===== src/rtl/irq_pkg.sv =====
// irq_arbiter shared types and register map.
// FSM encoding and config address constants.
package irq_pkg;

  typedef enum logic [1:0] {
    IDLE = 2'd0,
    REQ  = 2'd1,
    SVC  = 2'd2
  } irq_st_t;

  localparam logic [1:0] IRQ_MASK = 2'd0;
  localparam logic [1:0] IRQ_PEND = 2'd1;
  localparam logic [1:0] IRQ_STAT = 2'd2;
  localparam logic [1:0] IRQ_SOFT = 2'd3;

endpackage


===== src/rtl/irq_arbiter_prio_enc.sv =====
// Lowest-index-first priority encoder.
// Index 0 wins over all others.
module prio_enc #(
  parameter int N = 8,
  parameter int W = 5
) (
  input  logic [N-1:0] req,
  output logic         valid,
  output logic [W-1:0] idx
);

  // scan high to low so the lowest set bit is the last write
  always_comb begin
    valid = |req;
    idx   = '0;
    for (int i = N - 1; i >= 0; i--) begin
      if (req[i]) idx = W'(i);
    end
  end

endmodule


===== src/rtl/irq_arbiter.sv =====
// Fixed-priority interrupt arbiter for the beta core.
// Edge-detected sources, mask/pend regs, one in-service id.
module irq_arbiter #(
  parameter int N_SRC = 8,
  parameter int ID_W  = 5
) (
  input  logic             clk,
  input  logic             reset,
  input  logic [N_SRC-1:0] src,
  input  logic             sv_bit,
  input  logic             irq_ack,
  input  logic             eret,
  output logic             irq,
  output logic [ID_W-1:0]  irq_id,
  input  logic             cfg_we,
  input  logic [1:0]       cfg_addr,
  input  logic [31:0]      cfg_wdata,
  output logic [31:0]      cfg_rdata
);

  import irq_pkg::*;

  irq_st_t          st;
  logic [N_SRC-1:0] src_q;
  logic [N_SRC-1:0] pend;
  logic [N_SRC-1:0] mask;
  logic [N_SRC-1:0] wd;
  logic [N_SRC-1:0] rise;
  logic [N_SRC-1:0] id_oh;
  logic [N_SRC-1:0] pend_set;
  logic [N_SRC-1:0] pend_clr;
  logic [N_SRC-1:0] cand;
  logic             cand_vld;
  logic [ID_W-1:0]  cand_idx;
  logic             ack_ok;
  logic             req_live;
  logic             we_mask;
  logic             we_pend;
  logic             we_soft;
  logic [4:0]       id5;

  assign wd      = cfg_wdata[N_SRC-1:0];
  assign rise    = src & ~src_q;
  assign id_oh   = N_SRC'(1) << irq_id;
  assign cand    = pend & mask;
  assign irq     = (st == REQ) & ~sv_bit;
  assign ack_ok  = irq_ack & irq;
  assign req_live = |(cand & id_oh);

  assign we_mask = cfg_we & (cfg_addr == IRQ_MASK);
  assign we_pend = cfg_we & (cfg_addr == IRQ_PEND);
  assign we_soft = cfg_we & (cfg_addr == IRQ_SOFT);

  generate
    if (N_SRC < 32) begin : g_wd_unused
      logic wdata_unused;
      assign wdata_unused = ^cfg_wdata[31:N_SRC];
    end
  endgenerate

  prio_enc #(
    .N (N_SRC),
    .W (ID_W)
  ) u_enc (
    .req   (cand),
    .valid (cand_vld),
    .idx   (cand_idx)
  );

  // set/clear terms for PEND; set is applied last so it wins
  always_comb begin
    pend_set = rise;
    pend_clr = '0;
    if (we_soft) pend_set = pend_set | wd;
    if (we_pend) pend_clr = pend_clr | wd;
    if (ack_ok)  pend_clr = pend_clr | id_oh;
  end

  // previous src; loads during reset so held lines give no edge
  always_ff @(posedge clk) begin
    src_q <= src;
  end

  // PEND and MASK registers
  always_ff @(posedge clk) begin
    if (reset) begin
      pend <= '0;
      mask <= '0;
    end else begin
      pend <= (pend & ~pend_clr) | pend_set;
      if (we_mask) mask <= wd;
    end
  end

  // request / service FSM; id frozen once requested
  always_ff @(posedge clk) begin
    if (reset) begin
      st     <= IDLE;
      irq_id <= '0;
    end else begin
      unique case (st)
        IDLE: begin
          if (cand_vld) begin
            irq_id <= cand_idx;
            st     <= REQ;
          end
        end
        REQ: begin
          if (ack_ok)         st <= SVC;
          else if (!req_live) st <= IDLE;
        end
        SVC: begin
          if (eret) st <= IDLE;
        end
        default: st <= IDLE;
      endcase
    end
  end

  assign id5 = 5'(irq_id);

  // register read mux
  always_comb begin
    cfg_rdata = '0;
    unique case (cfg_addr)
      IRQ_MASK: cfg_rdata = 32'(mask);
      IRQ_PEND: cfg_rdata = 32'(pend);
      IRQ_STAT: cfg_rdata = {23'd0, id5, 2'b00, st};
      IRQ_SOFT: cfg_rdata = '0;
      default:  cfg_rdata = '0;
    endcase
  end

endmodule

===== config.mk =====
export PLATFORM = ihp-sg13g2
export DESIGN_NAME = irq_arbiter
export DESIGN_NICKNAME = d
export VERILOG_FILES = /design/src/rtl/irq_pkg.sv /design/src/rtl/irq_arbiter_prio_enc.sv /design/src/rtl/irq_arbiter.sv
export SDC_FILE = /design/constraint.sdc
export NUM_CORES = 1
export LEC_CHECK = 0
export BUFFER_PORTS_ARGS = -buffer_cell sg13g2_buf_2
export CAP_MARGIN = 30
export CORE_MARGIN = 22
export CORE_UTILIZATION = 45
export DETAILED_ROUTE_END_ITERATION = 7
export GPL_ROUTABILITY_DRIVEN = 0
export PLACE_DENSITY = 0.89
export SLEW_MARGIN = 20
export SYNTH_ARGS = -nofsm -noshare
export SYNTH_HDL_FRONTEND = slang
export SYNTH_HIERARCHICAL = 1
export SYNTH_SLANG_ARGS = --single-unit

===== constraint.sdc =====
create_clock -name clk -period 1.1 [get_ports clk]
set_input_delay 0 -clock clk [delete_from_list [all_inputs] [get_ports clk]]
set_output_delay 0 -clock clk [all_outputs]
set_load 0.005 [all_outputs]

* Word level (Yosys, flattened, before mapping)
Cells that the tools add are included.
** Word-level totals
- Flip-flop bits (word level) :: 31
- ROM bits :: 0
- Output and inout port bits :: 38
- RAM bits :: 0
- Memories kept :: 0
- Bits in latches :: 0
** Cells by class
- Reductions and logical operators :: 6
- Multiplexer cells :: 17
- Add/subtract/negate cells :: 0
- $lt $le $gt $ge :: 0
- Div/mod/pow operators :: 0
- Eq/ne operators :: 8
- Shift-type cells :: 1
- Multiply operators :: 0
- Bitwise logic cells :: 15
** Operator list (count)
- one-hot mux 32 bit (4 select lines) :: 1
- bitwise AND 8 bit :: 4
- 2-to-1 mux 3 bit :: 8
- 2-to-1 mux 8 bit :: 3
- bitwise OR 8 bit :: 3
- inverter 8 bit :: 2
- OR reduction 8 bit :: 2
- 2-to-1 mux 2 bit :: 4
- left shift 1 x 5 -> 8 bit (first input constant) :: 1
- equality test 2 bit (second input constant) :: 3
- one-hot mux 2 bit (3 select lines) :: 1
- bitwise AND 1 bit :: 5
- equality test 2 x 1 -> 1 bit (second input constant) :: 2
- zero test 2 bit :: 2
- inequality test 2 bit (second input constant) :: 2
- inequality test 3 bit (second input constant) :: 1
- AND reduction 3 bit :: 1
- AND reduction 2 bit :: 1
- inverter 1 bit :: 1

* Longest topological paths before layout
Gate-level depths: netlist (run 1).
- Word-level depth :: 9
- Depth in mapped cells :: 9
- Depth with buffers taken out :: 8

* By module
The synthesis (run 1) kept the hierarchy.
** Modules (own cells, without submodules)
- irq_arbiter :: cells an instance 219, area each 3233.2 µm², instances 1
- prio_enc :: cells an instance 19, area each 176.0 µm², instances 1

* Least setup slack after synthesis (run 1)
OpenSTA, ideal clock, no wires.
- Path type :: reg-to-reg
- Start point :: reg pend[2]
- End point :: reg irq_id[1]
- Arrival :: 0.876 ns
- Library setup time :: 0.126 ns
- Clock period less this slack :: 1.002 ns
- Path slack :: 0.098 ns
- Cell stages (with the launch flop) :: 10
- Cell sequence :: dfrbpq_1 and2_1 nor2_2 nor2b_2 nand2_1 inv_1 nor3_1 buf_1 nand2b_1 a21oi_1
** On the way
- Elaborated cells on any way between the ends :: 6
** RTL lines
- start, declared :: RTL line irq_arbiter.sv:25 : logic [N_SRC-1:0] pend;
- start signal, assigned :: RTL line irq_arbiter.sv:90 : pend <= (pend & ~pend_clr) | pend_set;
- bitwise AND 8 bit :: RTL line irq_arbiter.sv:45 : assign cand = pend & mask;
- via cand[2] :: RTL line irq_arbiter.sv:32 : logic [N_SRC-1:0] cand;
- OR reduction 8 bit :: RTL line irq_arbiter_prio_enc.sv:14 : valid = |req;
- via cand_vld :: RTL line irq_arbiter.sv:33 : logic cand_vld;
- AND reduction 2 bit (no source line)
- end signal, assigned :: RTL line irq_arbiter.sv:104 : irq_id <= cand_idx;
- end, declared :: RTL line irq_arbiter.sv:14 : output logic [ID_W-1:0] irq_id,
The timed path passes the listed nets, and every way through them passes these cells.
A chain may end at the register's enable or synchronous reset.

* Final worst setup path (run 1)
- Start point :: reg pend[6]
- End point :: reg irq_id[1]
The elaborated chain is that of the path after synthesis.

==> results of run 1 <==
[synth_stat cells (all sizes together)]
cell type / instances / area (um2)
a21oi: 24 / 218
a221oi: 16 / 232
a22oi: 2 / 21.7
and2: 10 / 90.7
and3: 2 / 25.4
buf: 33 / 263
dfrbpq: 31 / 1520
dlygate4sd2: 1 / 14.5
inv: 23 / 127
mux2: 4 / 72.6
nand2: 34 / 247
nand2b: 9 / 92.5
nand3b: 1 / 12.7
nor2: 12 / 90.7
nor2b: 11 / 103
nor3: 7 / 78.0
nor4: 3 / 65.3
o21ai: 9 / 81.6
or2: 2 / 20.0
or3: 1 / 12.7
tiehi: 1 / 7.26
tielo: 2 / 14.5
[logic make-up after synthesis]
family / count (synthesis)
mux: 4
buf+inv: 57
simple gates: 92
flops: 31
other cells: 3
compound gates: 51
[final timing paths]
check             slack (ns)        end  cells after the start    start
setup / recovery        0.03  irq_id[1]                      8  pend[6]
hold / removal          0.07      st[1]                      4  irq_ack
hold reg to reg         0.32    mask[6]                      2  mask[6]
setup reg to reg        0.03  irq_id[1]                      8  pend[6]
[critical path, delay by kind of cell, from the launching register on]
family / cells / cell delay (ns)
buf+inv: 2 / 0.14
flops: 1 / 0.20
compound gates: 1 / 0.09
simple gates: 5 / 0.52
[state kept, by name, indices dropped and copies added, names as in the netlist]
signal and count:
mask 8, st 2, src_q 8, irq_id 5, pend 8
[routing by layer]
layer	up-vias	GRT usage (%)
Metal1	981	-
Metal2	808	18.6
Metal3	47	9.53
Metal4	0	0
Metal5	-	0
[repair_timing]
item / 4_1_cts / 5_1_grt
pin swaps: 0 / 8
hold buffers: 18 / 0
setup buffers: 1 / 8
gates resized for setup: 1 / 11
hold endpoints to repair: 23 / 0
setup endpoints to repair: 1 / 10
[power breakdown]
| group | switching [W] | internal (W) | total (W) |
|---|---|---|---|
| sequential | 0.0000208 | 0.00158 | 0.00160 |
| clock | 0.000269 | 0.000301 | 0.000570 |
| combinational | 0.000139 | 0.000131 | 0.000269 |
[final cells by class]
cell class / count / area, um2
clock buffer: 9 / 131
clock inverter: 1 / 5.44
fill: 371 / 2630
inverter: 23 / 127
multi-input combinational: 147 / 1480
sequential: 31 / 1530
tie: 56 / 406
timing repair buffer: 91 / 913
[through the flow]
| step | hold WS, ns | utilization (%) | setup slack [ns] | std cells |
|---|---|---|---|---|
| global placement | 0.0980 | 56.1 | 0.0286 | 321 |
| global route | 0.0539 | 63.6 | -0.0137 | 358 |
| detailed placement | 0.100 | 56.1 | 0.0102 | 321 |
| floorplan | 0.0272 | - | 0.0981 | 291 |
| finish | 0.0716 | 63.6 | 0.0326 | 358 |
| CTS | 0.0584 | 62.3 | 0.0154 | 350 |
==> impl.org, run 1 <==
** Layout
- P&R area growth vs syn :: 34.7%
- The library cells used most frequently in the layout, excluding fill and tap cells, are sg13g2_buf_2 (40), sg13g2_nand2_1 (33), sg13g2_buf_1 (32).
- The library cell used most frequently in the layout, excluding fill and tap cells, is sg13g2_buf_2.
- The repair_antennas step left the layout with diodes totalling 0.
- Cell area after layout :: around 4600 um2
- Cells with a size suffix above 1 make up around a fifth of the layout.
- Post-layout net count :: about 410

** STA
- For the final routed database, the setup TNS stands at 0 ns.
- Clock skew on the completed layout was measured at 0.00350 ns.
- The worst path in the final design needs a cycle of around 1.1 ns, including I/O delays and setup.
- Number of failing setup endpoints in the final timing report :: 0
- Final Hold Fails :: 0
- In this run the tightest slew margin relative to its limit is roughly nine tenths.
- Pins over their fanout limit :: 0
- Setup repair after global routing could not meet its margin everywhere.
- For the pin with the worst max-slew slack, the measured transition is ~0.3 ns.
- The final number of max-transition violations was 0.
- Tcrit/Tclk final :: 97.0%
- Achievable Freq :: 937 MHz

** Die
- Placeable core region :: between 7000 and 8000 um2
- Measured along the x axis, the die boundary spans between 100 and 150 um.
- The flow inserted 0 tap cells.
- The floorplan has 22 rows.
- Initial standard-cell utilization of the core :: approximately 47%
- During I/O placement, the number of pins put on the boundary was 86.
- The die covers between 15,000 and 20,000 um2.
- Vertical extent of the die :: around 130 um

** Drt
- Post-route Metal2 wirelength :: around 4800 um
- The routed layout has 1,836 vias.
- Router iterations before antenna repair :: 4
- The detail route stage leaves a number of antenna-violating nets equal to 0.
- For this block, the initial DRC count from the detailed router was between 100 and 150.
- For this run, design rule violations remaining after detail routing come to 0.
- In the detailed route, the total length drawn on Metal3 is about 3200 um.
- Uppermost metal layer occupied by signal nets :: Metal4
- Overall routed net length :: 8270 um
- Average routed wire per standard cell :: about 23 um
- Detailed routing placed a total of 274 um of wire on Metal4.
- Using the TritonRoute via totals, the vias-per-cell ratio works out to around 5.1.

** Clock network
- CTS tree :: built
- Sink Count :: 31
- The H-tree was split into 3 levels.
- Clock slew at reported path FFs :: 0.04 ns
- Cell chosen for the clock root :: sg13g2_buf_4
- CTS Buf Count :: 9
- Clock latency of the later-clocked register in the worst-skew pair :: approximately 0.22 ns
- Maximum count of clock buffers along a single path :: 2

** Synth
- Multiplexer fraction of the synthesized cell area :: roughly 2.1%
- Dominant combinational cell family by area after synthesis :: simple AND/OR/NAND/NOR gates
- Mean area per synthesized cell :: 14.3 um2
- Cell area after synthesis :: approximately 3400 um2
- Sequential cell area fraction in the yosys report :: around 45%
- The netlist uses 30 different library cells.
- Complex-gate fraction of the synthesized area :: roughly 16%
- Total of warnings raised by yosys :: 4
- Number of storage elements in the synthesis netlist :: 31
- In the synthesized netlist, the number of instances is about 240.
- After Yosys synthesis, and, or, nand and nor cells account for about 25% of the synthesized area.
- Of the total synthesized cell area, the portion taken by XOR and XNOR cells is 0%.

** Power
- Across the VDD grid, the largest voltage drop is between 7000 and 8000 uV.
- The completed layout was analyzed and its total power is 0.00244 W.
- Pwr per Cell Area :: roughly 530 nW/um2
- For this design the static power due to leakage is approximately 190 nW.

** Placed design
- The placed instances occupy a cell area of 4050 um2.
- Post-DP HPWL :: ~6300 um
- In this run the tool buffered the top-level ports with 38 buffer cells.

** Critical path
- Category of the worst setup path capture point :: register
- Arrival time at the worst endpoint :: 1.16 ns
- Of all nets on the critical path, the largest fanout is 8.
- Cell with the largest stage delay on the worst path :: sg13g2_dfrbpq_2
- Required time of the critical path :: 1.20 ns
- The worst setup path is of the reg -> reg kind.
- Crit start category :: register
- Cell-by-cell trace of the critical path :: and2_2, nor4_2, nand2_1, inv_1, nor3_2, buf_8, nand2b_1, a21oi_1
- Maximum cell stage delay along the critical path :: 0.20 ns

** Global routing
- Global routing used under 10% of the available tracks across all layers.
- Largest net degree at the start of global routing :: 9
- The via count of the first global-routing pass was approximately 1,800.
- The number of antenna violations at the first check in global routing came to 0.
- The first global-routing pass estimated between 10,000 and 15,000 um of wire.
- Sum of overflow across all layers after global routing :: 0

** Status
- Result of the run :: finished, final reports clean

** Flow run
- Across the run, the number of max-cap violations was 0.

** Worst hold path
- The tightest min-delay check is of the in -> reg type.
Power figures use the tool's default switching activity.
==> inputs of run 2 (changes only) <==
--- a/config.mk
+++ b/config.mk
@@ -11,7 +11,7 @@
 export CORE_UTILIZATION = 45
 export DETAILED_ROUTE_END_ITERATION = 7
 export GPL_ROUTABILITY_DRIVEN = 0
-export PLACE_DENSITY = 0.89
+export PLACE_DENSITY = 0.82
 export SLEW_MARGIN = 20
 export SYNTH_ARGS = -nofsm -noshare
 export SYNTH_HDL_FRONTEND = slang
==> run 2 against run 1 <==
- critical path depth up 1
- sequential share of layout area grew 0.39 points
- power shrank 0.52%
- die area stayed put
- final cell count shrank 2.5%
- first-iteration DRC count decreased by 47%
- non-clock buffer count is 9 lower
- combinational power decreased by 1%
- critical path type unchanged
- critical endpoint is now irq_id[4]
- largest cell class unchanged
- largest power group unchanged
==> impl.org, run 2 (synthesis results as in run 1) <==
** Critical path
- Maximum cell stage delay along the critical path :: around 0.20 ns
- In this run the critical register-to-register path is captured at irq_id[4].
- Along the worst path, the maximum fanout reaches 3.
- The critical path is of the reg -> reg type.
- The number of cells on the worst reg-to-reg path is 9.
- The setup check on the worst reg-to-reg path leaves a slack of between 0.05 and 0.06 ns.
- The critical path starts at mask[2].
- Required time of the critical path :: about 1.2 ns
- The signal on the critical path passes through and2_2, nor2_2, nor2b_2, nand2_1, inv_1, nor3_2, buf_2, nand2b_1, a21oi_2.
- STA classifies the critical path startpoint as a register.
- Category of the worst setup path capture point :: register
- Arrival time at the worst endpoint :: approximately 1.2 ns
- The largest individual stage delay along the critical path comes from the cell sg13g2_dfrbpq_1.
- The worst register-to-register path begins at mask[2].
- The most critical setup path has its endpoint at irq_id[4].

** Drt
- Via count :: 1,823
- In the routed design, unresolved DRC markers number 0.
- Overall routed net length :: between 7000 and 8000 um
- The detail route stage leaves a number of antenna-violating nets equal to 0.
- Before antenna repair, the detailed router went through 4 iterations.
- After detailed routing, the number of vias per cell comes to 5.22.
- Average routed wire per standard cell :: around 22 um
- In this run, the number of DRC markers left after iteration 0 of detailed routing was between 70 and 80.

** Placed design
- Post-DP HPWL :: a little over 6000 um
- Pre-CTS WS :: ~0.028 ns
- In this run the cell area measured after placement is around 4000 um2.
- Input and output buffers added on the ports amount to 38.
- Counting tap cells, the placed design contains a total of 320 instances.

** STA
- Slew margin rel. :: between 80% and 90%
- Tcrit/Tclk final :: ~95%
- Worst Setup Slack, final :: 0.0532 ns
- Counting I/O delays and the setup requirement, the final critical path takes around 1.0 ns.
- Slew at the pin with the worst max-slew slack :: about 0.31 ns
- Final Max Slew Viols :: 0
- Final setup skew :: 0.00291 ns
- Hold timing on the final database bottoms out at a slack of 0.0704 ns.
- Achievable Freq :: ~960 MHz
- Final Hold Fails :: 0
- Number of failing setup endpoints in the final timing report :: 0
- Pins over their fanout limit :: 0

** Die
- Die span in x :: between 100 and 150 um
- Initial standard-cell utilization of the core :: between 40% and 50%
- Vertical extent of the die :: between 100 and 150 um
- Tap cell count :: 0
- The die covers around 17,000 um2.
- Num rows :: 22
- Pin placement for this block handled 86 I/O pins.
- The total area inside the core boundary comes to a little over 7000 um2.

** Global routing
- The first global-routing pass estimated 12,300 um of wire.
- The number of antenna violations at the first check in global routing was 0.
- Global routing finished with a remaining overflow of 0.
- Global routing consumed, over all layers together, 6.54% of the routing resources.
- Largest net degree at the start of global routing :: 9
- The via count of the first global-routing pass came to about 1,900.

** Layout
- Diodes inserted :: 0
- P&R area growth vs syn :: 33.0%
- The largest registers in the layout are mask (8), pend (8), src_q (8).
- Counting the fill cells in the layout gives slightly below 400.
- Final Instance Count excl. Fillers :: 349
- Cells with a size suffix above 1 make up a little over a fifth of the layout.
- The net count of the finished layout is 398.
- Leaving out fill and tap cells, the most frequent cell in the layout is sg13g2_buf_2.
- Cell area after layout :: 4530 um2
- Most frequent cells in the layout :: sg13g2_buf_2 (42), sg13g2_nand2_1 (34), sg13g2_tiehi (31)

** Power
- Share of power burned in the clock network :: between 20% and 30%
- For this design the total switching power over the nets is about 0.00042 W.
- For this design the static power due to leakage is 191 nW.
- Cell-internal power :: between 0.002 and 0.0025 W
- Across the VDD grid, the largest voltage drop is roughly 4700 uV.
- Reg power frac :: around two thirds
- Net switching share of the total power :: around 17%
- Part of the power in combinational logic :: a little over a tenth
- Pwr per Cell Area :: between 500 and 600 nW/um2

** Worst hold path
- In this run the worst hold path is classified as in -> reg.

** Clock network
- The H-tree was split into 3 levels.
- Cell chosen for the clock root :: sg13g2_buf_4
- CTS tree :: built
- Sink Count :: 31
- Clock-pin slew was measured on the worst setup and hold paths at 0.04 ns.
- Counting along the longest clock path gives a buffer depth of 2.
- The later pin in the worst-skew pair is clocked with a latency of around 0.22 ns.
- CTS Buf Count :: 9

** Status
- The run finished with clean final reports.

** Flow run
- Max capacitance violation total :: 0
==> run 2: changes by cell type in the layout (fill, tap and decap cells not counted), sizes merged <==
| cell | previous run | this run |
|---|---|---|
| buf | 82 | 73 |
==> run 2: metrics by stage <==
stage          utilization, %  power [W]  TNS [ns]
2_1_floorplan               -    0.00175         0
3_3_place_gp             56.1    0.00181         0
3_5_place_dp             56.1    0.00182         0
4_1_cts                  62.0    0.00242         0
5_1_grt                  62.8    0.00253  -0.00828
6_report                 62.8    0.00242         0
==> run 2: worst min-delay path by stage <==
stage                     startpoint  endpoint  slack [ns]  cells after the start
after floorplan               sv_bit       irq        0.03                      1
after global placement        src[2]  src_q[2]         0.1                      1
after detailed placement      src[1]  src_q[1]         0.1                      1
after CTS                    irq_ack     st[1]        0.05                      4
after global routing         irq_ack     st[1]        0.06                      4
final                        irq_ack     st[1]        0.07                      4
==> run 2: cell type report <==
| class | instances | area, um2 | area share (%) |
|---|---|---|---|
| Clock inverter | 1 | 5.44 | 0.120 |
| Timing Repair Buffer | 82 | 851 | 18.8 |
| Multi-Input combinational cell | 147 | 1490 | 32.8 |
| Sequential cell | 31 | 1530 | 33.7 |
| Inverter | 23 | 127 | 2.80 |
| Tie cell | 56 | 406 | 8.96 |
| Clock buffer | 9 | 131 | 2.88 |
==> run 2: layer usage <==
metal	GRT usage [%]	vias to the layer above	wire, um
Metal5	0	-	0
Metal4	0	0	345
Metal3	9.26	57	3090
Metal2	18.0	801	4370
Metal1	-	965	-
==> run 2: critical path: cells and delay by family (launching register included) <==
kind	cells	cell delay [ns]
simple gates	6	0.51
flops	1	0.20
buf+inv	2	0.16
compound gates	1	0.06
==> run 2: timing repair <==
action,CTS,global route
endpoints found under the setup margin,0,5
endpoints found under the hold margin,22,0
resized for setup,0,14
hold buffers,18,0
setup buffers,0,1
==> run 2: power by group through the flow <==
stage	Clock (W)	Combinational, W	Sequential, W
finish	0.000564	0.000265	0.00159
global route	0.000635	0.000298	0.00160
CTS	0.000582	0.000250	0.00159
detailed placement	0	0.000211	0.00161
global placement	0	0.000204	0.00161
floorplan	0	0.000143	0.00160
==> inputs of run 3 (changes only) <==
--- a/config.mk
+++ b/config.mk
@@ -8,10 +8,10 @@
 export BUFFER_PORTS_ARGS = -buffer_cell sg13g2_buf_2
 export CAP_MARGIN = 30
 export CORE_MARGIN = 22
-export CORE_UTILIZATION = 45
+export CORE_UTILIZATION = 50
 export DETAILED_ROUTE_END_ITERATION = 7
 export GPL_ROUTABILITY_DRIVEN = 0
-export PLACE_DENSITY = 0.82
+export PLACE_DENSITY = 0.86
 export SLEW_MARGIN = 20
 export SYNTH_ARGS = -nofsm -noshare
 export SYNTH_HDL_FRONTEND = slang
==> constraint.sdc (replaced) <==
create_clock -name clk -period 1 [get_ports clk]
set_input_delay 0 -clock clk [delete_from_list [all_inputs] [get_ports clk]]
set_output_delay 0 -clock clk [all_outputs]
set_load 0.005 [all_outputs]
==> run 3 against run 2 <==
- the run now ends with negative setup slack unresolved
- cell area grew 4.4%
- worst hold slack worse by 0.0096 ns
- combinational power grew 16%
- global-route usage up 0.85 points
- critical path type unchanged
- routed wire length grew 6.7%
- clock-buffer cell count stayed put
- clock skew increased by 0.0019 ns
- sequential power up 10%
==> impl.org, run 3 (synthesis results as in run 1) <==
** Critical path
- In this run the critical register-to-register path is launched from pend[0].
- Max Fanout on Critical Path :: 8
- Critical path class :: reg -> reg
- Launch point of the worst path :: pend[0]
- R2R depth :: 9
- Category of the worst setup path capture point :: register
- The setup check on the worst reg-to-reg path leaves a slack of -0.02 ns.
- STA classifies the critical path startpoint as a register.
- At the worst endpoint, the required time is roughly 1.1 ns.
- Arrival time at the worst endpoint :: between 1 and 1.5 ns

** Layout
- In the final layout, the multi-input gates occupy roughly 1500 um2.
- In the layout the commonest cells are sg13g2_buf_1 (48), sg13g2_buf_2 (44), sg13g2_nand2_1 (34).
- The library cell used most frequently in the layout, excluding fill and tap cells, is sg13g2_buf_1.
- P&R area growth vs syn :: 38.9%
- Post-layout net count :: approximately 430
- Of the cells placed in the final design, the portion with a size suffix greater than 1 is between 15 and 20%.
- Biggest registers after layout :: mask (8), pend (8), src_q (8)
- Final-layout fill cell count :: approximately 330
- FF+latch area :: around 1500 um2
- The number of antenna diodes in the final layout is 0.
- Cell area after layout :: around 4700 um2

** Global routing
- Across every metal layer, demand over resource in global routing totals 7.39%.
- Antenna violations before repair :: 0
- Largest net degree at the start of global routing :: 9
- The first global-routing pass estimated ~13,000 um of wire.
- Via count of the first global-routing pass :: 1,906
- The total overflow left after global routing is 0.

** Placed design
- Post-DP HPWL :: ~6400 um
- After detailed placement, the total cell area comes to roughly 4200 um2.
- Port buffering added 38 buffers.
- Pre-CTS WS :: -0.00687 ns

** Power
- In this run, the combinational gates consume 11.5% of the power.
- Share of power burned in the clock network :: 23.1%
- Worst IR Drop VDD :: 4200 uV
- Dividing total power by cell area gives a power density of 566 nW/um2.
- Switching pwr :: 0.000466 W
- Total leakage power :: roughly 140 nW
- Cell-internal power :: roughly 0.0022 W
- Sequential cells burn 65.4% of the power.
- Net switching share of the total power :: between 10% and 20%

** Drt
- The routed design has between 8000 and 9000 um of wire.
- Uppermost metal layer occupied by signal nets :: Metal4
- Wire length on Metal4 :: about 370 um
- For this run, the detailed router's first-pass iteration total came to 4.
- Post-route Metal2 wirelength :: approximately 4700 um
- Dividing the detail-routed wire length by the instance count gives 22.0 um.
- DRC :: 0
- In this run the remaining antenna-violating nets after routing total 0.
- DRC marker count from the first detailed-route iteration :: ~160
- In the detailed route, the total length drawn on Metal3 is between 3000 and 4000 um.
- Via count :: 1,925
- After detailed routing, the number of vias per cell comes to ~5.1.

** Flow run
- Max capacitance violation total :: 0

** Die
- I/O pin count :: 86
- Once the floorplan was initialized, standard cells occupied 52.3% of the core.
- Die span in x :: roughly 130 um
- Vertical extent of the die :: between 100 and 150 um
- The die covers between 15,000 and 20,000 um2.
- Tap cell count :: 0
- Placeable core region :: approximately 6500 um2
- Num rows :: 21

** Clock network
- Clock-pin slew was measured on the worst setup and hold paths at about 0.04 ns.
- H-Tree Depth :: 3
- The clock passes through at most 2 buffers.
- The tree is rooted in a sg13g2_buf_4.
- Counting the buffers created by CTS gives 9.
- Sink Count :: 31
- TritonCTS built the clock tree.
- Clock latency of the later-clocked register in the worst-skew pair :: approximately 0.22 ns

** Worst hold path
- Cell depth of the worst hold path :: 4
- Type of the worst min-delay path :: in -> reg
- Beginning of the worst hold path :: irq_ack

** Status
- Result of the run :: finished, violations left
- The final reports fail on negative setup slack.

** STA
- Setup violations remaining at the end of the flow were counted as 3.
- The clock arrives with between 0.004 and 0.005 ns of skew.
- The count of endpoints failing hold in the final timing report came to 0.
- For this run, the top clock speed supported by timing is 985 MHz.
- Slew margin rel. :: between 80% and 90%
- Slew at the pin with the worst max-slew slack :: slightly above 0.3 ns
- Setup repair after global routing could not meet its margin everywhere.
- Post-route minimum period :: roughly 1 ns
- Across all setup checks in the final design, the least slack found is -0.0154 ns.
- Hold timing on the final database bottoms out at a slack of between 0.06 and 0.07 ns.
- Tcrit/Tclk final :: 102%
- Pins over their fanout limit :: 0
- The final number of max-transition violations is 0.
==> run 3: cell count changes in the layout (fill, tap and decap cells not counted), sizes merged <==
cell	before	now
buf	73	101
dlygate4sd3	18	19
==> run 3: critical path, cell delays in order, from the launching register on <==
cell and delay (ns):
sg13g2_dfrbpq_1 0.19, sg13g2_and2_2 0.10, sg13g2_or2_1 0.12, sg13g2_nor2b_2 0.07, sg13g2_nand2_1 0.06, sg13g2_inv_1 0.05, sg13g2_nor3_2 0.03, sg13g2_buf_2 0.11
sg13g2_nand2b_1 0.10, sg13g2_a21oi_2 0.06
==> run 3: worst paths after layout <==
kind               end
min              st[1]
max          irq_id[1]
min reg2reg    mask[4]
max reg2reg  irq_id[1]
==> run 3: cell type report <==
cell class / instances / share of cell area [%]
timing repair buffer: 111 / 22.3
multi-input combinational: 147 / 31.3
sequential: 31 / 32.2
tie: 56 / 8.58
clock inverter: 1 / 0.115
clock buffer: 9 / 2.76
inverter: 23 / 2.68
==> run 3: power by group through the flow <==
stage	Sequential (W)	Combinational [W]	Clock [W]
detailed placement	0.00177	0.000243	0
global route	0.00175	0.000343	0.000689
floorplan	0.00176	0.000158	0
CTS	0.00175	0.000292	0.000634
finish	0.00175	0.000308	0.000618
global placement	0.00176	0.000238	0
==> run 3: repair_timing <==
action                                  CTS  global route
hold buffers                             19             0
pin swaps                                 0            13
hold endpoints to repair                 20             0
resized for setup                         3             7
setup buffers                             1             8
endpoints found under the setup margin    4            11
==> run 3: through the flow <==
| stage | utilization [%] | TNS, ns | cells | power [W] |
|---|---|---|---|---|
| floorplan | - | 0 | 291 | 0.00192 |
| global placement | 64.4 | 0 | 340 | 0.00200 |
| detailed placement | 64.4 | -0.0182 | 340 | 0.00201 |
| CTS | 71.5 | 0 | 370 | 0.00268 |
| global route | 72.7 | -0.274 | 378 | 0.00279 |
| finish | 72.7 | -0.0306 | 378 | 0.00268 |
==> run 3: metal layers <==
metal   vias to the layer above  global-route usage (%)
Metal4                        0                       0
Metal1                     1023                       -
Metal5                        -                       0
Metal2                      836                    20.0
Metal3                       66                    10.7
